The PDK used here is ASAP7 with modified .lib files: the timing, capacitance and power values were changed, while the .lef, .gds and wire RC files are unchanged. All results below are for the modified .lib, and differ from what the original PDK gives.

===== src/rtl/avr_pin_change_port_if.sv =====
// Pin-change port bundle: core-side control/status plus the raw external pins.
// The core drives the controls (master); the port drives the results back (slave).
interface avr_pin_change_port_if #(
  parameter int WIDTH = 8
);
  logic [WIDTH-1:0] pin_in;
  logic [WIDTH-1:0] pc_mask;
  logic [1:0]       edge_sel;
  logic             irq_en;
  logic             flag_clr;
  logic [WIDTH-1:0] pin_val;
  logic [WIDTH-1:0] pc_bits;
  logic             pc_flag;
  logic             pc_irq;

  modport master (
    output pin_in,
    output pc_mask,
    output edge_sel,
    output irq_en,
    output flag_clr,
    input  pin_val,
    input  pc_bits,
    input  pc_flag,
    input  pc_irq
  );

  modport slave (
    input  pin_in,
    input  pc_mask,
    input  edge_sel,
    input  irq_en,
    input  flag_clr,
    output pin_val,
    output pc_bits,
    output pc_flag,
    output pc_irq
  );
endinterface


===== src/rtl/avr_pin_change_port.sv =====
// Synchronised AVR input port (PINx) with maskable per-bit edge capture
// and a single registered interrupt request.
module avr_pin_change_port #(
  parameter int WIDTH       = 8,
  parameter int SYNC_STAGES = 2
) (
  input  logic                  clk,
  input  logic                  rst,
  avr_pin_change_port_if.slave  bus
);

  localparam int CNT_W = $clog2(SYNC_STAGES + 2);
  localparam logic [CNT_W-1:0] SETTLE_LOAD = CNT_W'(SYNC_STAGES + 1);

  typedef enum logic [1:0] {
    EDGE_ANY  = 2'b00,
    EDGE_RISE = 2'b01,
    EDGE_FALL = 2'b10,
    EDGE_OFF  = 2'b11
  } edge_mode_e;

  generate
    if (WIDTH < 1 || WIDTH > 32) begin : g_bad_width
      $error("avr_pin_change_port: WIDTH must be in 1..32");
    end
    if (SYNC_STAGES < 2) begin : g_bad_sync
      $error("avr_pin_change_port: SYNC_STAGES must be >= 2");
    end
  endgenerate

  logic [WIDTH-1:0] sync_q [SYNC_STAGES];
  logic [WIDTH-1:0] prev_q;
  logic [WIDTH-1:0] pc_bits_q, pc_bits_d;
  logic             pc_flag_q, pc_flag_d;
  logic             pc_irq_q,  pc_irq_d;
  logic [CNT_W-1:0] settle_q,  settle_d;

  logic [WIDTH-1:0] pin_val;
  logic [WIDTH-1:0] raw_evt;
  logic [WIDTH-1:0] qual_evt;
  edge_mode_e       edge_mode;

  assign pin_val   = sync_q[SYNC_STAGES-1];
  assign edge_mode = edge_mode_e'(bus.edge_sel);

  always_comb begin
    raw_evt = '0;
    unique case (edge_mode)
      EDGE_ANY:  raw_evt = pin_val ^ prev_q;
      EDGE_RISE: raw_evt = pin_val & ~prev_q;
      EDGE_FALL: raw_evt = ~pin_val & prev_q;
      EDGE_OFF:  raw_evt = '0;
      default:   raw_evt = '0;
    endcase
  end

  // Events are ignored until the chain has flushed the all-zero reset state.
  always_comb begin
    qual_evt = '0;
    if (settle_q == '0) begin
      qual_evt = raw_evt & bus.pc_mask;
    end
  end

  // Set beats clear: a same-cycle event survives flag_clr.
  always_comb begin
    pc_bits_d = (bus.flag_clr ? '0 : pc_bits_q) | qual_evt;
    pc_flag_d = (bus.flag_clr ? 1'b0 : pc_flag_q) | (|qual_evt);
    pc_irq_d  = pc_flag_d & bus.irq_en;
    settle_d  = (settle_q == '0) ? '0 : settle_q - CNT_W'(1);
  end

  always_ff @(posedge clk) begin
    if (rst) begin
      for (int i = 0; i < SYNC_STAGES; i++) begin
        sync_q[i] <= '0;
      end
      prev_q    <= '0;
      pc_bits_q <= '0;
      pc_flag_q <= 1'b0;
      pc_irq_q  <= 1'b0;
      settle_q  <= SETTLE_LOAD;
    end else begin
      sync_q[0] <= bus.pin_in;
      for (int i = 1; i < SYNC_STAGES; i++) begin
        sync_q[i] <= sync_q[i-1];
      end
      prev_q    <= pin_val;
      pc_bits_q <= pc_bits_d;
      pc_flag_q <= pc_flag_d;
      pc_irq_q  <= pc_irq_d;
      settle_q  <= settle_d;
    end
  end

  assign bus.pin_val = pin_val;
  assign bus.pc_bits = pc_bits_q;
  assign bus.pc_flag = pc_flag_q;
  assign bus.pc_irq  = pc_irq_q;

endmodule


===== src/flat_wrapper.sv =====
// flat-port wrapper written by rule: the top's interface ports become plain ports
module avr_pin_change_port_flat 
#(
  parameter int WIDTH       = 8,
  parameter int SYNC_STAGES = 2
)
  (clk, rst, bus_pin_in, bus_pc_mask, bus_edge_sel, bus_irq_en, bus_flag_clr, bus_pin_val, bus_pc_bits, bus_pc_flag, bus_pc_irq);
  avr_pin_change_port_if #(.WIDTH(WIDTH)) bus_i ();
  input  logic clk;
  input  logic rst;
  input wire logic [$bits(bus_i.pin_in)-1:0] bus_pin_in;
  input wire logic [$bits(bus_i.pc_mask)-1:0] bus_pc_mask;
  input wire logic [$bits(bus_i.edge_sel)-1:0] bus_edge_sel;
  input wire logic [$bits(bus_i.irq_en)-1:0] bus_irq_en;
  input wire logic [$bits(bus_i.flag_clr)-1:0] bus_flag_clr;
  output wire logic [$bits(bus_i.pin_val)-1:0] bus_pin_val;
  output wire logic [$bits(bus_i.pc_bits)-1:0] bus_pc_bits;
  output wire logic [$bits(bus_i.pc_flag)-1:0] bus_pc_flag;
  output wire logic [$bits(bus_i.pc_irq)-1:0] bus_pc_irq;
  assign bus_i.pin_in = bus_pin_in;
  assign bus_i.pc_mask = bus_pc_mask;
  assign bus_i.edge_sel = bus_edge_sel;
  assign bus_i.irq_en = bus_irq_en;
  assign bus_i.flag_clr = bus_flag_clr;
  assign bus_pin_val = bus_i.pin_val;
  assign bus_pc_bits = bus_i.pc_bits;
  assign bus_pc_flag = bus_i.pc_flag;
  assign bus_pc_irq = bus_i.pc_irq;
  avr_pin_change_port #(.WIDTH(WIDTH), .SYNC_STAGES(SYNC_STAGES)) u_core (.clk(clk), .rst(rst), .bus(bus_i));
endmodule

===== config.mk =====
export PLATFORM = asap7
export DESIGN_NAME = avr_pin_change_port_flat
export DESIGN_NICKNAME = d
export VERILOG_FILES = /design/src/rtl/avr_pin_change_port_if.sv /design/src/rtl/avr_pin_change_port.sv /design/src/flat_wrapper.sv
export SDC_FILE = /design/constraint.sdc
export NUM_CORES = 1
export LEC_CHECK = 0
export BC_NLDM_LIB_FILES = /design/modified/asap7sc7p5t_AO_RVT_FF_nldm_211120.lib /design/modified/asap7sc7p5t_INVBUF_RVT_FF_nldm_220122.lib /design/modified/asap7sc7p5t_OA_RVT_FF_nldm_211120.lib /design/modified/asap7sc7p5t_SIMPLE_RVT_FF_nldm_211120.lib /design/modified/asap7sc7p5t_SEQ_RVT_FF_nldm_220123.lib
export BUFFER_PORTS_ARGS = -buffer_cell BUFx3_ASAP7_75t_R
export CAP_MARGIN = 20
export CORE_MARGIN = 0.75
export CORE_UTILIZATION = 55
export CORNER = BC
export CTS_BUF_LIST = BUFx8_ASAP7_75t_R
export DETAILED_ROUTE_END_ITERATION = 16
export PLACE_DENSITY = 0.85
export SYNTH_ARGS = -nofsm -noshare
export SYNTH_HDL_FRONTEND = slang
export SYNTH_SLANG_ARGS = --single-unit

===== constraint.sdc =====
# times in ps, capacitances in fF
create_clock -name clk -period 190 [get_ports clk]
set_input_delay 9.5 -clock clk [delete_from_list [all_inputs] [get_ports clk]]
set_output_delay 9.5 -clock clk [all_outputs]
set_load 0.5 [all_outputs]

===== asap7_excerpts/config.mk =====
# Some lines of asap7/config.mk
# A value set with ?= is a default, which the design's own settings replace.
export DONT_USE_CELLS          = *x1p*_ASAP7* *xp*_ASAP7*
export DONT_USE_CELLS          += SDF* ICG*
export PLACE_DENSITY ?= 0.60
export MIN_ROUTING_LAYER       ?= M2
export MIN_CLK_ROUTING_LAYER   ?= M4
export MAX_ROUTING_LAYER       ?= M7

===== asap7_excerpts/tech.lef =====
# Some lines of asap7/lef/asap7_tech_1x_201209.lef
LAYER M2
  TYPE ROUTING ;
  DIRECTION HORIZONTAL ;
  WIDTH 0.018 ;
  PITCH 0.045 0.036 ;
END M2
LAYER M3
  TYPE ROUTING ;
  DIRECTION VERTICAL ;
  PITCH 0.036 ;
  WIDTH 0.018 ;
END M3
LAYER M4
  TYPE ROUTING ;
  DIRECTION HORIZONTAL ;
  PITCH 0.048 ;
  WIDTH 0.024 ;
END M4
LAYER M5
  TYPE ROUTING ;
  DIRECTION VERTICAL ;
  PITCH 0.048 ;
  WIDTH 0.024 ;
END M5
LAYER M6
  TYPE ROUTING ;
  DIRECTION HORIZONTAL ;
  PITCH 0.064 ;
  WIDTH 0.032 ;
END M6
LAYER M7
  TYPE ROUTING ;
  DIRECTION VERTICAL ;
  PITCH 0.064 ;
  WIDTH 0.032 ;
  TYPE ROUTING ;
  DIRECTION VERTICAL ;
END M7
# Some lines of asap7/lef/asap7sc7p5t_28_R_1x_220121a.lef
SITE asap7sc7p5t
  CLASS CORE ;
  SIZE 0.054 BY 0.270 ;
END asap7sc7p5t

===== asap7_excerpts/setRC.tcl =====
# Some lines of asap7/setRC.tcl
# kohm/um and fF/um, for estimates until the routed wires are extracted.
set_layer_rc -layer M2 -resistance 4.62311E-02 -capacitance 1.84542E-01
set_layer_rc -layer M3 -resistance 3.63251E-02 -capacitance 1.53955E-01
set_layer_rc -layer M4 -resistance 2.03083E-02 -capacitance 1.89434E-01
set_layer_rc -layer M5 -resistance 1.93005E-02 -capacitance 1.71593E-01
set_layer_rc -layer M6 -resistance 1.18619E-02 -capacitance 1.76146E-01
set_layer_rc -layer M7 -resistance 1.25311E-02 -capacitance 1.47030E-01
set_wire_rc -signal -resistance 3.23151E-02 -capacitance 1.73323E-01
set_wire_rc -clock -resistance 5.13971E-02 -capacitance 1.44549E-01

===== asap7_excerpts/modified/cells.lib =====
/* Modified .lib (not the original ASAP7 values) */
/* An excerpt, not the whole library; the values are the modified ones that the flow read. Cells:
   for some kinds of gate, the type with the most instances after synthesis of the first run. It
   also covers part of the worst setup path after layout of the first run. Delay tables are given
   for some arcs of that path, cut to the rows and columns near its slews and loads. Further tables
   are examples, with their first few index points only. All files have the units and conditions of
   the first. Other cells, attributes and tables are omitted. */
/* /design/modified/asap7sc7p5t_AO_RVT_FF_nldm_211120.lib (modified) */
library (asap7sc7p5t_AO_RVT_FF_nldm_211120) {
  delay_model : table_lookup;
  capacitive_load_unit (1,ff);
  leakage_power_unit : "1pW";
  time_unit : "1ps";
  voltage_unit : "1V";
  nom_voltage : 0.77;
  lu_table_template (delay_template_7x7_x1) {
    variable_1 : input_net_transition;
    variable_2 : total_output_net_capacitance;
  }
  cell (AO21x1_ASAP7_75t_R) {
    area : 0.08748;
    leakage_power () {
      value : 100.058;
    }
    pin (Y) {
      direction : output;
      function : "(A1 * A2) + (B)";
      max_capacitance : 46.08;
      timing () {
        related_pin : "A1";
        timing_sense : positive_unate;
        timing_type : combinational;
        cell_rise (delay_template_7x7_x1) {
          index_1 ("5, 10, 20");
          index_2 ("0.72, 1.44");
          values ( \
            "18.5813, 22.0092", \
            "19.9044, 23.3378", \
            "22.0949, 25.5912" \
          );
        }
      }
    }
    pin (A1) {
      direction : input;
      capacitance : 0.539407;
      rise_capacitance : 0.539407;
      fall_capacitance : 0.532089;
    }
    pin (A2) {
      direction : input;
      capacitance : 0.551731;
      rise_capacitance : 0.551731;
      fall_capacitance : 0.551581;
    }
    pin (B) {
      direction : input;
      capacitance : 0.551983;
      rise_capacitance : 0.545332;
      fall_capacitance : 0.551983;
    }
  }
}
/* /design/modified/asap7sc7p5t_INVBUF_RVT_FF_nldm_220122.lib (modified) */
library (asap7sc7p5t_INVBUF_RVT_FF_nldm_211120) {
  lu_table_template (delay_template_7x7_x1) {
    variable_1 : input_net_transition;
    variable_2 : total_output_net_capacitance;
  }
  cell (BUFx2_ASAP7_75t_R) {
    area : 0.0729;
    leakage_power () {
      value : 110.463;
    }
    pin (Y) {
      direction : output;
      function : "A";
      max_capacitance : 92.16;
      timing () {
        related_pin : "A";
        timing_sense : positive_unate;
        timing_type : combinational;
        cell_rise (delay_template_7x7_x1) {
          index_1 ("5, 10");
          index_2 ("1.44, 2.88, 5.76");
          values ( \
            "12.833, 15.1458, 19.2469", \
            "14.375, 16.6819, 20.7855" \
          );
        }
      }
    }
    pin (A) {
      direction : input;
      capacitance : 0.507797;
      rise_capacitance : 0.507797;
      fall_capacitance : 0.507501;
    }
  }
  cell (INVx1_ASAP7_75t_R) {
    area : 0.04374;
    leakage_power () {
      value : 37.5086;
    }
    pin (Y) {
      direction : output;
      function : "!A";
      max_capacitance : 46.08;
      timing () {
        related_pin : "A";
        timing_sense : negative_unate;
        timing_type : combinational;
        cell_rise (delay_template_7x7_x1) {
          index_1 ("5, 10, 20");
          index_2 ("0.72, 1.44, 2.88");
          values ( \
            "7.72209, 10.6583, 16.4079", \
            "9.9196, 13.1586, 18.8823", \
            "13.0295, 17.3319, 24.1115" \
          );
        }
      }
    }
    pin (A) {
      direction : input;
      capacitance : 0.731576;
      rise_capacitance : 0.731535;
      fall_capacitance : 0.731576;
    }
  }
}
/* /design/modified/asap7sc7p5t_OA_RVT_FF_nldm_211120.lib (modified) */
library (asap7sc7p5t_OA_RVT_FF_nldm_211120) {
  lu_table_template (delay_template_7x7_x1) {
    variable_1 : input_net_transition;
    variable_2 : total_output_net_capacitance;
  }
  power_lut_template (power_template_7x7_x1) {
    variable_1 : input_transition_time;
    variable_2 : total_output_net_capacitance;
  }
  cell (OA211x2_ASAP7_75t_R) {
    area : 0.11664;
    pin (Y) {
      direction : output;
      function : "(A1 * B * C) + (A2 * B * C)";
      max_capacitance : 92.16;
      timing () {
        related_pin : "A2";
        timing_sense : positive_unate;
        timing_type : combinational;
        cell_fall (delay_template_7x7_x1) {
          index_1 ("5, 10, 20");
          index_2 ("1.44, 2.88");
          values ( \
            "22.9298, 25.8109", \
            "24.2642, 27.1339", \
            "27.4152, 30.2852" \
          );
        }
      }
    }
    pin (A1) {
      direction : input;
      capacitance : 0.427521;
      rise_capacitance : 0.423945;
      fall_capacitance : 0.427521;
    }
    pin (A2) {
      direction : input;
      capacitance : 0.450631;
      rise_capacitance : 0.450353;
      fall_capacitance : 0.450631;
    }
    pin (B) {
      direction : input;
      capacitance : 0.345243;
      rise_capacitance : 0.345243;
      fall_capacitance : 0.33993;
    }
    pin (C) {
      direction : input;
      capacitance : 0.353336;
      rise_capacitance : 0.353336;
      fall_capacitance : 0.346922;
    }
  }
  cell (OA21x2_ASAP7_75t_R) {
    area : 0.10206;
    leakage_power () {
      value : 132.6;
    }
    pin (Y) {
      direction : output;
      function : "(A1 * B) + (A2 * B)";
      max_capacitance : 92.16;
      internal_power () {
        related_pin : "B";
        when : "(!A1 * A2)";
        rise_power (power_template_7x7_x1) {
          index_1 ("5, 10, 20");
          index_2 ("1.44, 2.88");
          values ( \
            "0.192357, 0.201259", \
            "0.18713, 0.195441", \
            "0.182917, 0.188864" \
          );
        }
      }
    }
    pin (A1) {
      direction : input;
      capacitance : 0.488502;
      rise_capacitance : 0.481995;
      fall_capacitance : 0.488502;
    }
    pin (A2) {
      direction : input;
      capacitance : 0.512307;
      rise_capacitance : 0.512307;
      fall_capacitance : 0.512253;
    }
    pin (B) {
      direction : input;
      capacitance : 0.502694;
      rise_capacitance : 0.502694;
      fall_capacitance : 0.497109;
    }
  }
}
/* /design/modified/asap7sc7p5t_SIMPLE_RVT_FF_nldm_211120.lib (modified) */
library (asap7sc7p5t_SIMPLE_RVT_FF_nldm_250407) {
  lu_table_template (delay_template_7x7) {
    variable_1 : input_net_transition;
    variable_2 : total_output_net_capacitance;
  }
  power_lut_template (power_template_7x7) {
    variable_1 : input_transition_time;
    variable_2 : total_output_net_capacitance;
  }
  cell (AND2x2_ASAP7_75t_R) {
    area : 0.08748;
    cell_leakage_power : 95.959;
    leakage_power () {
      value : 95.959;
    }
    pin (Y) {
      direction : output;
      function : "(A * B)";
      max_capacitance : 92.16;
      timing () {
        related_pin : "A";
        timing_sense : positive_unate;
        timing_type : combinational;
        cell_fall (delay_template_7x7) {
          index_1 ("10, 20, 40, 80");
          index_2 ("2.88, 5.76");
          values ( \
            "19.4959, 23.4893", \
            "22.956, 26.9537", \
            "28.5361, 32.6208", \
            "36.4974, 40.7416" \
          );
        }
      }
    }
    pin (A) {
      direction : input;
      capacitance : 0.458077;
      rise_capacitance : 0.458077;
      fall_capacitance : 0.448931;
    }
    pin (B) {
      direction : input;
      capacitance : 0.467379;
      rise_capacitance : 0.466673;
      fall_capacitance : 0.467379;
    }
  }
  cell (NOR2x1_ASAP7_75t_R) {
    area : 0.08748;
    cell_leakage_power : 85.3236;
    leakage_power () {
      value : 85.3236;
    }
    pin (Y) {
      direction : output;
      function : "(!A * !B)";
      max_capacitance : 46.08;
      timing () {
        related_pin : "A";
        timing_sense : negative_unate;
        timing_type : combinational;
        cell_rise (delay_template_7x7) {
          index_1 ("5, 10, 20");
          index_2 ("0.72, 1.44");
          values ( \
            "9.06105, 11.5838", \
            "10.6886, 13.2919", \
            "12.7854, 15.8892" \
          );
        }
      }
      internal_power () {
        related_pin : "B";
        rise_power (power_template_7x7) {
          index_1 ("5, 10, 20");
          index_2 ("0.72, 1.44, 2.88");
          values ( \
            "0.483705, 0.494883, 0.503874", \
            "0.471276, 0.480547, 0.492764", \
            "0.46908, 0.473784, 0.481575" \
          );
        }
      }
    }
    pin (A) {
      direction : input;
      capacitance : 0.936918;
      rise_capacitance : 0.905365;
      fall_capacitance : 0.936918;
    }
    pin (B) {
      direction : input;
      capacitance : 0.949603;
      rise_capacitance : 0.949603;
      fall_capacitance : 0.947918;
    }
  }
  cell (OR5x1_ASAP7_75t_R) {
    area : 0.11664;
    cell_leakage_power : 56.8717;
    leakage_power () {
      value : 56.8717;
    }
    pin (Y) {
      direction : output;
      function : "(A) + (B) + (C) + (D) + (E)";
      max_capacitance : 46.08;
      timing () {
        related_pin : "A";
        timing_sense : positive_unate;
        timing_type : combinational;
        cell_fall (delay_template_7x7) {
          index_1 ("5, 10, 20, 40");
          index_2 ("0.72, 1.44, 2.88");
          values ( \
            "32.5134, 36.6799, 43.4354", \
            "33.8245, 37.9926, 44.74", \
            "37.1122, 41.2794, 48.0124", \
            "43.6558, 47.8979, 54.6571" \
          );
        }
      }
    }
    pin (A) {
      direction : input;
      capacitance : 0.510606;
      rise_capacitance : 0.510606;
      fall_capacitance : 0.508892;
    }
    pin (B) {
      direction : input;
      capacitance : 0.47023;
      rise_capacitance : 0.459976;
      fall_capacitance : 0.47023;
    }
    pin (C) {
      direction : input;
      capacitance : 0.468427;
      rise_capacitance : 0.457674;
      fall_capacitance : 0.468427;
    }
    pin (D) {
      direction : input;
      capacitance : 0.468792;
      rise_capacitance : 0.457205;
      fall_capacitance : 0.468792;
    }
    pin (E) {
      direction : input;
      capacitance : 0.505484;
      rise_capacitance : 0.493159;
      fall_capacitance : 0.505484;
    }
  }
}
/* /design/modified/asap7sc7p5t_SEQ_RVT_FF_nldm_220123.lib (modified) */
library (asap7sc7p5t_SEQ_RVT_FF_nldm_220123) {
  lu_table_template (delay_template_7x7) {
    variable_1 : input_net_transition;
    variable_2 : total_output_net_capacitance;
  }
  power_lut_template (passive_power_template_7x1) {
    variable_1 : input_transition_time;
  }
  cell (DFFHQNx1_ASAP7_75t_R) {
    area : 0.2916;
    leakage_power () {
      value : 200.428;
    }
    pin (QN) {
      direction : output;
      function : "IQN";
      max_capacitance : 46.08;
      timing () {
        related_pin : "CLK";
        timing_sense : non_unate;
        timing_type : rising_edge;
        cell_fall (delay_template_7x7) {
          index_1 ("5, 10, 20");
          index_2 ("0.72, 1.44, 2.88");
          values ( \
            "36.0875, 40.0837, 46.5534", \
            "37.7955, 41.7952, 48.2664", \
            "40.8363, 44.8371, 51.3015" \
          );
        }
      }
    }
    pin (CLK) {
      direction : input;
      capacitance : 0.391508;
      rise_capacitance : 0.388087;
      fall_capacitance : 0.391508;
      internal_power () {
        when : "(!D * !QN)";
        fall_power (passive_power_template_7x1) {
          index_1 ("5, 10");
          values ( \
            "0.978117, 0.970222" \
          );
        }
      }
    }
    pin (D) {
      direction : input;
      capacitance : 0.466012;
      rise_capacitance : 0.466012;
      fall_capacitance : 0.464442;
    }
    ff (IQN,IQNN) {
      clocked_on : "CLK";
      next_state : "!D";
    }
  }
}

(results with the modified .lib)
# --- Use of the excerpt's cells after synthesis of the first run ---
synth_cell_usage:
  columns: ["cell", "n", "area_um2"]
  rows:
  - ["DFFHQNx1", 36, 10.498]
  - ["NOR2x1", 25, 2.187]
  - ["INVx1", 20, 0.875]
  - ["BUFx2", 11, 0.802]
  - ["OA21x2", 10, 1.021]
  - ["AND2x2", 9, 0.787]
  - ["AO21x1", 8, 0.700]
  - ["OA211x2", 2, 0.233]
  - ["OR5x1", 1, 0.117]
  - ["other types (11)", 25, 2.814]
  - ["total", 147, 20.033]

# --- Slew, load and delay along the final worst setup path of the first run ---
# With extracted wires. A load is pins plus wire; the timer also models wire resistance, so a delay can differ from the table's value at that load.
layout_path_start:
  path_type: "register to register"
  launch_clk_at_ps: 33.9
layout_arcs:
  columns: ["cell", "arc", "edge_in_out", "input_wire_delay_ps", "input_slew_ps", "fanout", "output_load_fF", "arc_delay_ps", "t_out_ps"]
  rows:
  - ["DFFHQNx1", "CLK->QN", "rise->fall", 0.0, 9.7, 3, 2.62, 46.8, 80.7]
  - ["AND2x2", "A->Y", "fall->fall", 0.2, 26.7, 9, 5.48, 28.3, 109.1]
  - ["OA211x2", "B->Y", "fall->fall", 0.5, 18.5, 2, 1.57, 30.9, 140.5]
  - ["OR5x1", "A->Y", "fall->fall", 0.3, 11.9, 2, 1.14, 36.8, 177.6]
  - ["OA211x2", "A2->Y", "fall->fall", 0.1, 17.8, 1, 0.64, 25.1, 202.8]
layout_capture:
  arrival_ps: 202.9
  required_ps: 222.1
  path_slack_ps: 19.2

(results with the modified .lib)
==> results by group, run 1 <==
Timing
  – Clk_skew: 1.41 ps
  – Accumulated negative setup slack: 0 ps
  – WHS: 0.0146 ps
  – RSZ-0062 raised after global routing: no
  – Slew of the pin with the lowest slew margin: 57.3 ps
  – Final worst setup slack: 19.2 ps
  – Final hold vios: 0
  – # setup viols final: 0
  – Tmin final: 171 ps
  – Max Freq: 5850 MHz
  – Final period util: 89.9%
  – Max Slew Vio Count: 0
  – Slew HR: 82.1%

Pwr
  – Combinational fraction of design power: 8.0%
  – Internal power: 560 uW
  – Clk pwr share: 32.1%
  – Leak Pwr: 0.0218 uW
  – Power density over the cells: 24800 mW/mm2
  – Psw: 111 uW
  – Flop pwr share: 59.9%
  – Sw frac: 16.5%
  – Worst IR Drop VDD: 7.01 mV

Clock tree
  – CTS buffer count: 5
  – Clock insertion delay at the later pin of the skew report: 35 ps
  – Root Driver: BUFx8
  – Clock Tree Buf Depth: 2
  – # clock sinks: 36
  – CTS clock-pin slew for the worst setup and hold paths: 10 ps
  – CTS tree: built
  – H-tree Lvls: 2

Layout
  – Storage cell area: 10.5 um2
  – Area of the multi-input gates: 7.17 um2
  – Fin util: 76.0%
  – Most common cell after layout, fill and taps aside: BUFx3
  – Share of cells above drive strength 1: 49.3%
  – Ant diodes: 0
  – Final Non-Filler Cells: 253
  – Filler Cell Count: 165
  – Final nets: 230
  – Commonest non-fill, non-tap cells in the layout: BUFx3 (46), DFFHQNx1 (36), NOR2x1 (25)
  – Area growth syn-to-layout: 35.2%

Placed design
  – Post-DP HPWL: 237 um
  – Port bufs: 39
  – RePlAce Congestion: 0.489
  – Post-Place Cells: 223
  – Place WS: 16.0 ps

Worst setup path
  – R2R depth: 4
  – Worst Setup Start Kind: register
  – Max FO, Critical Path: 9
  – WS Path Type: reg -> reg
  – CP Capture Type: register
  – FF-to-FF End: u_core.bus.pc_irq$_SDFF_PP0_
  – Worst Path Required: 222 ps
  – R2r startpoint: u_core.settle_q[1]$_SDFF_PP1_
  – Worst R2R Setup Slack: 19 ps
  – Crit path DAT: 203 ps

Logic synthesis
  – Syn avg cell area: 0.136 um2
  – Share of the synthesized area in the top cell type: 52.4%
  – Post-synthesis sequential area ratio: 52.4%
  – Top post-synthesis cells by area: DFFHQNx1 (52%), NOR2x1 (11%), OA21x2 (5.1%)
  – Synth Net Count: 169
  – Post-Synthesis Cell Area: 20.0 um2
  – Cells after Synth: 147
  – Asr flop ratio synth: 0%
  – Most used DFF post-synth: DFFHQNx1
  – Synth Warn #: 1
  – Leading area contributor after synthesis: DFFHQNx1
  – Count of different cell masters after synthesis: 20
  – Register bit total from synthesis: 36

Floorplanning
  – Die W: 7.54 um
  – Die area: 56.8 um2
  – Core region area: 35.6 um2
  – Site Rows: 22
  – Die height: 7.54 um
  – # IOs: 40
  – Initial core utilization: 56.3%

Detailed routing
  – Initial drt markers: 27
  – Via count: 1365
  – Detailed Routing Iterations Pass 1: 2
  – Routed vias/inst: 5.40
  – Drt drc: 0
  – DRT antenna net count: 0
  – Total Wirelength: 315 um
  – Post-DR wirelength/cell: 1.25 um

Worst hold path
  – Hold path cells: 3
  – Hold worst-path end: u_core.bus.pc_bits[3]$_SDFF_PP0_
  – Hold_sp: bus_pc_mask[3]
  – Min-Delay Path Class: in -> reg

Flow run
  – Max-Cap Viols: 0

GRT
  – First-pass GRT wire length: 534 um
  – Tot GR Track Use: 7.58%
  – Via count of the first global-routing pass: 1389
  – Congestion Overflow GR: 0
  – Pin count of the biggest net entering global routing: 20

Status
  – Status: finished clean
==> worst max-delay path by stage <==
| stage | depth (start not counted) | startpoint | endpoint |
|---|---|---|---|
| after floorplan | 5 | u_core.sync_q[0][14]$_SDFF_PP0_ | u_core.bus.pc_irq$_SDFF_PP0_ |
| after global placement | 4 | u_core.settle_q[1]$_SDFF_PP1_ | u_core.bus.pc_irq$_SDFF_PP0_ |
| after detailed placement | 4 | u_core.settle_q[1]$_SDFF_PP1_ | u_core.bus.pc_irq$_SDFF_PP0_ |
| after CTS | 4 | u_core.settle_q[1]$_SDFF_PP1_ | u_core.bus.pc_irq$_SDFF_PP0_ |
| after global routing | 4 | u_core.settle_q[1]$_SDFF_PP1_ | u_core.bus.pc_irq$_SDFF_PP0_ |
| final | 4 | u_core.settle_q[1]$_SDFF_PP1_ | u_core.bus.pc_irq$_SDFF_PP0_ |
==> power by group through the flow <==
stage / logic [uW] / registers, uW / clock network, uW
floorplan: 27.4 / 413 / 0
global placement: 44.4 / 412 / 0
detailed placement: 45.3 / 412 / 0
CTS: 53.7 / 402 / 217
global route: 56.6 / 402 / 225
finish: 53.5 / 402 / 215
==> Yosys cell counts, types with 2 or more instances <==
master    count
AND4x1        6
BUFx2        11
OA211x2       2
AO33x2        2
AO21x1        8
AND3x1        2
OA21x2       10
OAI21x1       8
AND2x2        9
INVx1        20
DFFHQNx1     36
NOR2x1       25
==> kinds of logic after synthesis <==
logic type	Yosys count	synth area share (%)
AOI/OAI and AO/OA	30	15.9
and+or+nand+nor	44	19.9
DFF	36	52.4
buffers and inverters	37	11.8
==> worst max-delay path, cell delays in order (launching register included) <==
cell and delay [ps]:
DFFHQNx1 47, AND2x2 28, OA211x2 31, OR5x1 37, OA211x2 25
==> layout make-up <==
class	count	share of cell area, %
Clock inverter	1	0.215
Multi-Input combinational cell	74	26.5
Clock buffer	7	4.52
Inverter	23	4.47
Timing Repair Buffer	68	20.8
Sequential cell	36	38.8
Tap cell	44	4.74
==> metrics by stage <==
| stage | instance area (um2) | power (uW) |
|---|---|---|
| finish | 27.1 | 671 |
| global route | 27.1 | 684 |
| CTS | 27.1 | 673 |
| detailed placement | 24.2 | 457 |
| global placement | 24.2 | 456 |
| floorplan | 20.0 | 441 |
==> layer usage <==
metal  up-vias  track usage (%)  routed length, um
M5           0             3.63                 14
M1         582                -                  -
M6           0                0                  0
M3          85             17.0                165
M4          25             3.73                 32
M2         673             12.5                102
M7           -                0                  0
==> flip-flops by register name, summed over array words and instances, names as in the netlist <==
name and cells:
u_core.bus.pc_flag 1, u_core.prev_q 8, u_core.bus.pc_irq 1, u_core.sync_q 16
u_core.settle_q 2, u_core.bus.pc_bits 8
==> repair_timing <==
item,in CTS,in global routing
hold buffers,22,0
setup buffers,0,0
hold endpoints to repair,15,0
gates resized for setup,0,0
No activity file was read; power rests on OpenSTA's default activity.
==> run 2, diff against run 1 <==
Settings changed: ABC_AREA set to 1, CORE_UTILIZATION 55 to 56.
(results with the modified .lib)
==> run 2 against run 1 <==
Worst setup slack got worse by 1.6 ps. Die area rose by 8.8%. Flip-flop and latch count unchanged. Highest routed layer unchanged. Global-route usage down 0.18 points. Maximum frequency is 0.91% lower. Register-to-register slack worse by 2 ps. Synthesized area is 13% higher. Clock skew decreased by 0.27 ps.
==> results by group, run 2 <==
Status
  – Status: finished clean

Logic synthesis
  – Register bit total from synthesis: 36 (unchanged)
  – Xor/xnor share of the synthesized area: 0% (unchanged)
  – Top-count cell post-synth: DFFHQNx1
  – Synth Net Count: 194 (+15%)
  – Post-Synthesis Cell Area: 22.7 um2 (+13%)
  – Count of different cell masters after synthesis: 19 (-5.0%)
  – Most used DFF post-synth: DFFHQNx1
  – Post-synthesis sequential area ratio: 46.3% (-6.1 points)
  – Share of the synthesized area in the top cell type: 46.3% (-6.1 points)
  – Syn avg cell area: 0.132 um2 (-3.3%)
  – Leading area contributor after synthesis: DFFHQNx1
  – Synth Warn #: 1 (unchanged)
  – Simple-gate share of the synthesized area: 25.9% (+5.9 points)
  – Cells after Synth: 172 (+17%)
  – Adder-cell share of the synthesized area: 0% (unchanged)
  – Synth top cells by count: DFFHQNx1 (36), INVx1 (25), NOR2x1 (18)
  – Post-synthesis compound-gate area fraction: 13.4% (-2.5 points)
  – Asr flop ratio synth: 0% (unchanged)
  – Top post-synthesis cells by area: DFFHQNx1 (46%), OAI21x1 (8.8%), NOR2x1 (6.9%)
  – Largest family of logic cells by synthesized area: simple AND/OR/NAND/NOR gates

Pwr
  – Total power: 644 uW (-4.0%)
  – Leak Pwr: 0.0224 uW (+2.6%)
  – Power density over the cells: 22600 mW/mm2 (-8.8%)
  – Worst IR Drop VDD: 8.23 mV (+17%)

Timing
  – Slew HR: 74.0% (-8.1 points)
  – # setup viols final: 0 (unchanged)
  – Final period util: 90.7% (+0.82 points)
  – Max Slew Vio Count: 0 (unchanged)
  – Tmin final: 172 ps (+1.57 ps)
  – Accumulated negative setup slack: 0 ps (unchanged)
  – Clk_skew: 1.13 ps (-0.275 ps)
  – RSZ-0062 raised after global routing: no
  – Slew of the pin with the lowest slew margin: 83.3 ps (+26.0 ps)
  – Max Freq: 5800 MHz (-0.91%)
  – Final hold vios: 0 (unchanged)

GRT
  – Pin count of the biggest net entering global routing: 25 (+25%)
  – First-pass GRT wire length: 554 um (+3.7%)
  – Congestion Overflow GR: 0 (unchanged)
  – Via count of the first global-routing pass: 1479 (+6.5%)
  – Tot GR Track Use: 7.40% (-0.18 points)

Layout
  – Share of cells above drive strength 1: 41.7% (-7.6 points)
  – Area growth syn-to-layout: 25.7%
  – Top reg by flops: u_core.sync_q
  – Most common cell after layout, fill and taps aside: BUFx3
  – Largest register FFs: 16 (unchanged)
  – Commonest non-fill, non-tap cells in the layout: BUFx3 (41), DFFHQNx1 (36), INVx1 (25)
  – Final nets: 244 (+6.1%)
  – Final Non-Filler Cells: 269 (+6.3%)
  – Ant diodes: 0 (unchanged)

Clock tree
  – CTS resizes: 0 (unchanged)
  – CTS tree: built
  – Clock Tree Buf Depth: 2 (unchanged)
  – Clock insertion delay at the later pin of the skew report: 34 ps (about the same)
  – # clock sinks: 36 (unchanged)
  – Root Driver: BUFx8
  – CTS buffer count: 5 (unchanged)
  – H-tree Lvls: 2 (unchanged)
  – CTS clock-pin slew for the worst setup and hold paths: 10 ps (about the same)
  – Setup bufs post-CTS: 0 (unchanged)

Detailed routing
  – DRT antenna net count: 0 (unchanged)
  – Via count: 1334 (-2.3%)
  – Total Wirelength: 314 um (-0.32%)
  – Initial drt markers: 4 (-85%)
  – Post-DR wirelength/cell: 1.17 um (-6.2%)
  – Routed vias/inst: 4.96 (-8.1%)
  – Detailed Routing Iterations Pass 1: 5 (+3)
  – Drt drc: 0 (unchanged)

Floorplanning
  – # IOs: 40 (unchanged)
  – Die W: 7.86 um (+4.3%)
  – Die area: 61.8 um2 (+8.8%)
  – Site Rows: 23 (+4.5%)
  – Die height: 7.86 um (+4.3%)
  – Core region area: 39.2 um2 (+10%)
  – Initial core utilization: 57.7% (+1.5 points)

Worst setup path
  – Crit path DAT: 195 ps (-7 ps)
  – Max FO, Critical Path: 8 (-1)
  – Worst Setup Start Kind: register
  – CP Capture Type: register
  – R2R depth: 8 (+4)
  – Worst Path Required: 213 ps (-9 ps)
  – R2r startpoint: u_core.settle_q[0]$_SDFF_PP1_
  – WS Path Type: reg -> reg
  – Crit path launch: u_core.settle_q[0]$_SDFF_PP1_

Placed design
  – RePlAce Congestion: 0.489 (+0.10%)
  – Post-DP HPWL: 245 um (+3.5%)
  – Post-Place Cells: 243 (+9.0%)
  – Port bufs: 39 (unchanged)

Worst hold path
  – Hold_sp: bus_pc_mask[3]
  – Min-Delay Path Class: in -> reg
  – Hold path cells: 4 (+1)

Flow run
  – Max-Cap Viols: 0 (unchanged)
run 2: changes by cell type after synthesis, moves of 9 or more:
| cell | delta |
|---|---|
| OA21x2 | -10 |
| OAI21x1 | +9 |
| NAND2x1 | +10 |
| INVx2 | +11 |
run 2: logic make-up after synthesis:
kind of cell	Yosys count
AND/OR/NAND/NOR	57
AO/OA/AOI/OAI	26
buffers and inverters	53
flip-flops	36
run 2: area by class of cell:
cell class / count / area (um2)
Sequential cell: 36 / 10.5
Clock inverter: 3 / 0.190
Clock buffer: 5 / 0.875
Timing Repair Buffer: 59 / 4.90
Multi-Input combinational cell: 83 / 8.89
Inverter: 37 / 1.79
Tap cell: 46 / 1.34
Fill cell: 187 / 10.7
run 2: final timing paths:
| kind | to | slack (ps) |
|---|---|---|
| worst max-delay path | u_core.bus.pc_irq$_SDFF_PP0_ | 18 |
| worst min-delay path | u_core.bus.pc_bits[3]$_SDFF_PP0_ | 2 |
| worst max register to register | u_core.bus.pc_irq$_SDFF_PP0_ | 18 |
| worst min register to register | u_core.sync_q[0][8]$_SDFF_PP0_ | 38 |
run 2: what timing repair did:
item	CTS	global route
hold buffers	18	0
endpoints found under the setup margin	0	0
endpoints found under the hold margin	10	0
run 2: routing by layer:
layer	vias to the layer above	wire, um	global-route usage (%)
M1	604	-	-
M5	0	18	3.69
M6	0	0	0
M2	648	102	11.9
M3	58	166	17.0
M4	24	26	3.43
M7	-	0	0
run 2: through the flow:
stage	util [%]	setup slack (ps)	hold WS, ps	instance area (um2)
after global routing	72.6	10.6	2.81	28.5
after detailed placement	66.6	14.5	21.6	26.1
final	72.6	17.6	1.56	28.5
after global placement	66.6	18.4	21.5	26.1
after floorplan	-	31.2	10.8	22.7
after CTS	72.6	17.7	1.16	28.5
run 2: worst max-delay path, stage by stage (launching register included):
cell	delay, ps
DFFHQNx1	60
NAND2x2	16
INVx2	11
NAND2x1	11
OAI21x1	12
INVx2	9
NAND3x1	15
OAI21x1	14
NOR2x2	12
run 2: power by group:
group,internal (uW),switching [uW],leakage (uW),total [uW]
Combinational,28.4,25.9,0.0135,54.3
Sequential,396,7.81,0.00774,404
Clock,100,85.6,0.00110,186
Total,525,119,0.0224,644
==> run 3, diff against run 2 <==
Settings changed: CORE_ASPECT_RATIO set to 0.5, CTS_CLUSTER_DIAMETER set to 5, PLACE_DENSITY 0.85 to 0.86.
(results with the modified .lib)
==> run 3 against run 2 <==
Via count grew 3.4%. Critical endpoint unchanged. Clock power barely moved. Wire length decreased by 0.32%.
==> results by group, run 3 (synthesis gave the netlist of run 2 again) <==
Timing
  – # setup viols final: 0 (unchanged)
  – Final hold vios: 0 (unchanged)
  – Tmin final: 176 ps (+3.31 ps)
  – Max Slew Vio Count: 0 (unchanged)
  – RSZ-0062 raised after global routing: no
  – Final worst setup slack: 14.3 ps (-3.31 ps)
  – Slew of the pin with the lowest slew margin: 79.3 ps (-4.04 ps)
  – Slew HR: 75.2% (+1.3 points)
  – Clk_skew: 1.51 ps (+0.380 ps)
  – Final period util: 92.5% (+1.7 points)
  – Accumulated negative setup slack: 0 ps (unchanged)
  – Max Freq: 5690 MHz (-1.9%)

Floorplanning
  – Core region area: 38.7 um2 (-1.3%)
  – Die area: 62.9 um2 (+1.9%)
  – Site Rows: 16 (-30%)
  – Die W: 10.5 um (+34%)
  – # IOs: 40 (unchanged)
  – Die height: 6.00 um (-24%)
  – Initial core utilization: 58.5% (+0.76 points)

Pwr
  – Combinational fraction of design power: 8.3% (about the same)
  – Flop pwr share: 62.7% (about the same)
  – Clk pwr share: 29.0% (+0.2 points)
  – Internal power: 525 uW (about the same)
  – Psw: 121 uW (+1.3%)
  – Leak Pwr: 0.0224 uW (unchanged)
  – Sw frac: 18.7% (+0.20 points)
  – Power density over the cells: 23000 mW/mm2 (+1.7%)
  – Worst IR Drop VDD: 5.94 mV (-28%)

Layout
  – Commonest non-fill, non-tap cells in the layout: BUFx3 (41), DFFHQNx1 (36), INVx1 (25)
  – Fin util: 72.5% (-0.097 points)
  – Largest register FFs: 16 (unchanged)
  – Top reg by flops: u_core.sync_q
  – Layout Cell Area excl Fill: 28.1 um2 (-1.4%)
  – Final nets: 244 (unchanged)
  – Area of the multi-input gates: 8.89 um2 (unchanged)
  – Most common cell after layout, fill and taps aside: BUFx3
  – Share of cells above drive strength 1: 41.7% (unchanged)
  – Area growth syn-to-layout: 23.9%
  – Storage cell area: 10.5 um2 (unchanged)
  – Ant diodes: 0 (unchanged)
  – Filler Cell Count: 202 (+8.0%)

Detailed routing
  – DRT antenna net count: 0 (unchanged)
  – Drt drc: 0 (unchanged)
  – Routed vias/inst: 5.41 (+9.1%)
  – M3 wire length: 140 um (-16%)
  – Post-DR wirelength/cell: 1.23 um (+5.2%)
  – Detailed Routing Iterations Pass 1: 2 (-3)
  – Total Wirelength: 313 um (-0.32%)
  – Wl on M2: 126 um (+24%)
  – M4 wire len: 25 um (-3.8%)
  – Initial drt markers: 8 (+4)
  – Via count: 1380 (+3.4%)

Worst setup path
  – CP max-delay cell: DFFHQNx1
  – Max FO, Critical Path: 8 (unchanged)
  – Worst stage delay on the critical path: 60 ps (about the same)
  – Cell count along the critical path: 7 (-1)
  – CP Capture Type: register
  – WS Path Type: reg -> reg
  – Crit path DAT: 199 ps (+3 ps)
  – Bufs and invs on worst path: 0 (-2)
  – Worst Setup Start Kind: register
  – Top delay family on crit path: simple AND/OR/NAND/NOR gates
  – Worst Path Required: 213 ps (about the same)
  – Cell mode on critical path: NAND3x1
  – CP cell instances: NAND2x2 -> NOR2x1 -> NAND3x1 -> AND2x4 -> NAND3x1 -> OAI21x1 -> NOR2x2
  – R2R depth: 7 (-1)

Clock tree
  – Clock Tree Buf Depth: 2 (unchanged)
  – Clock insertion delay at the later pin of the skew report: 35 ps (about the same)
  – # clock sinks: 36 (unchanged)
  – CTS clock-pin slew for the worst setup and hold paths: 11 ps (about the same)
  – CTS buffer count: 5 (unchanged)
  – CTS tree: built
  – CTS resizes: 0 (unchanged)
  – Root Driver: BUFx8
  – H-tree Lvls: 2 (unchanged)

GRT
  – Via count of the first global-routing pass: 1409 (-4.7%)
  – Congestion Overflow GR: 0 (unchanged)
  – First-pass GRT wire length: 556 um (+0.36%)
  – Pin count of the biggest net entering global routing: 25 (unchanged)
  – Tot GR Track Use: 7.13% (-0.27 points)

Placed design
  – Placed Area: 25.7 um2 (-1.6%)
  – Post-DP HPWL: 246 um (+0.61%)
  – Place WS: 13.1 ps (-1.39 ps)
  – RePlAce Congestion: 0.590 (+21%)
  – Port bufs: 39 (unchanged)

Status
  – Status: finished clean

Flow run
  – Max-Cap Viols: 0 (unchanged)

Worst hold path
  – Hold path cells: 4 (unchanged)
  – Min-Delay Path Class: in -> reg
## run 3: cell counts in the layout (fill, tap and decap cells not counted)
Identical to the previous run, type by type.
## run 3: worst paths after layout
check / from / endpoint / slack, ps
worst max-delay path: u_core.settle_q[0]$_SDFF_PP1_ / u_core.bus.pc_irq$_SDFF_PP0_ / 14
worst min-delay path: bus_pc_mask[3] / u_core.bus.pc_bits[3]$_SDFF_PP0_ / 2
worst max register to register: u_core.settle_q[0]$_SDFF_PP1_ / u_core.bus.pc_irq$_SDFF_PP0_ / 14
worst min register to register: u_core.sync_q[0][5]$_SDFF_PP0_ / u_core.sync_q[0][13]$_SDFF_PP0_ / 39
## run 3: area by class of cell
class	instances	share of cell area (%)
clock buffers	5	3.12
clock inverters	3	0.675
well taps	32	3.32
multi-input cells	83	31.7
flip-flops and latches	36	37.4
inverters	37	6.39
repair buffers	59	17.4
## run 3: through the flow
| step | total power (uW) | std cells | hold slack [ps] |
|---|---|---|---|
| final | 646 | 255 | 1.55 |
| after global routing | 660 | 255 | 2.52 |
| after CTS | 648 | 255 | 1.99 |
| after detailed placement | 462 | 229 | 21.6 |
| after global placement | 462 | 229 | 21.5 |
| after floorplan | 451 | 172 | 10.8 |
## run 3: per-layer routing
metal	track usage (%)	part of all wire, %	vias up
M7	0	0	-
M6	0	0	0
M5	3.53	6.4	0
M4	3.41	8.0	29
M3	13.9	45	72
M2	14.3	40	675
M1	-	-	604
## run 3: power groups by stage
stage,clock network (uW),logic (uW),registers [uW]
2_1_floorplan,0,37.8,413
3_3_place_gp,0,46.6,415
3_5_place_dp,0,47.2,415
4_1_cts,189,54.0,405
5_1_grt,198,57.1,405
6_report,187,53.6,405
## run 3: timing repair
item | in CTS | in global routing
setup buffers | 0 | 0
endpoints found under the setup margin | 0 | 0
hold buffers | 18 | 0
hold endpoints to repair | 10 | 0
## run 3: worst register-to-register path: cells and delay by family (launching register included)
family	cells	stage delay [ps]
AOI/OAI and AO/OA	1	14
and+or+nand+nor	6	89
DFF	1	60
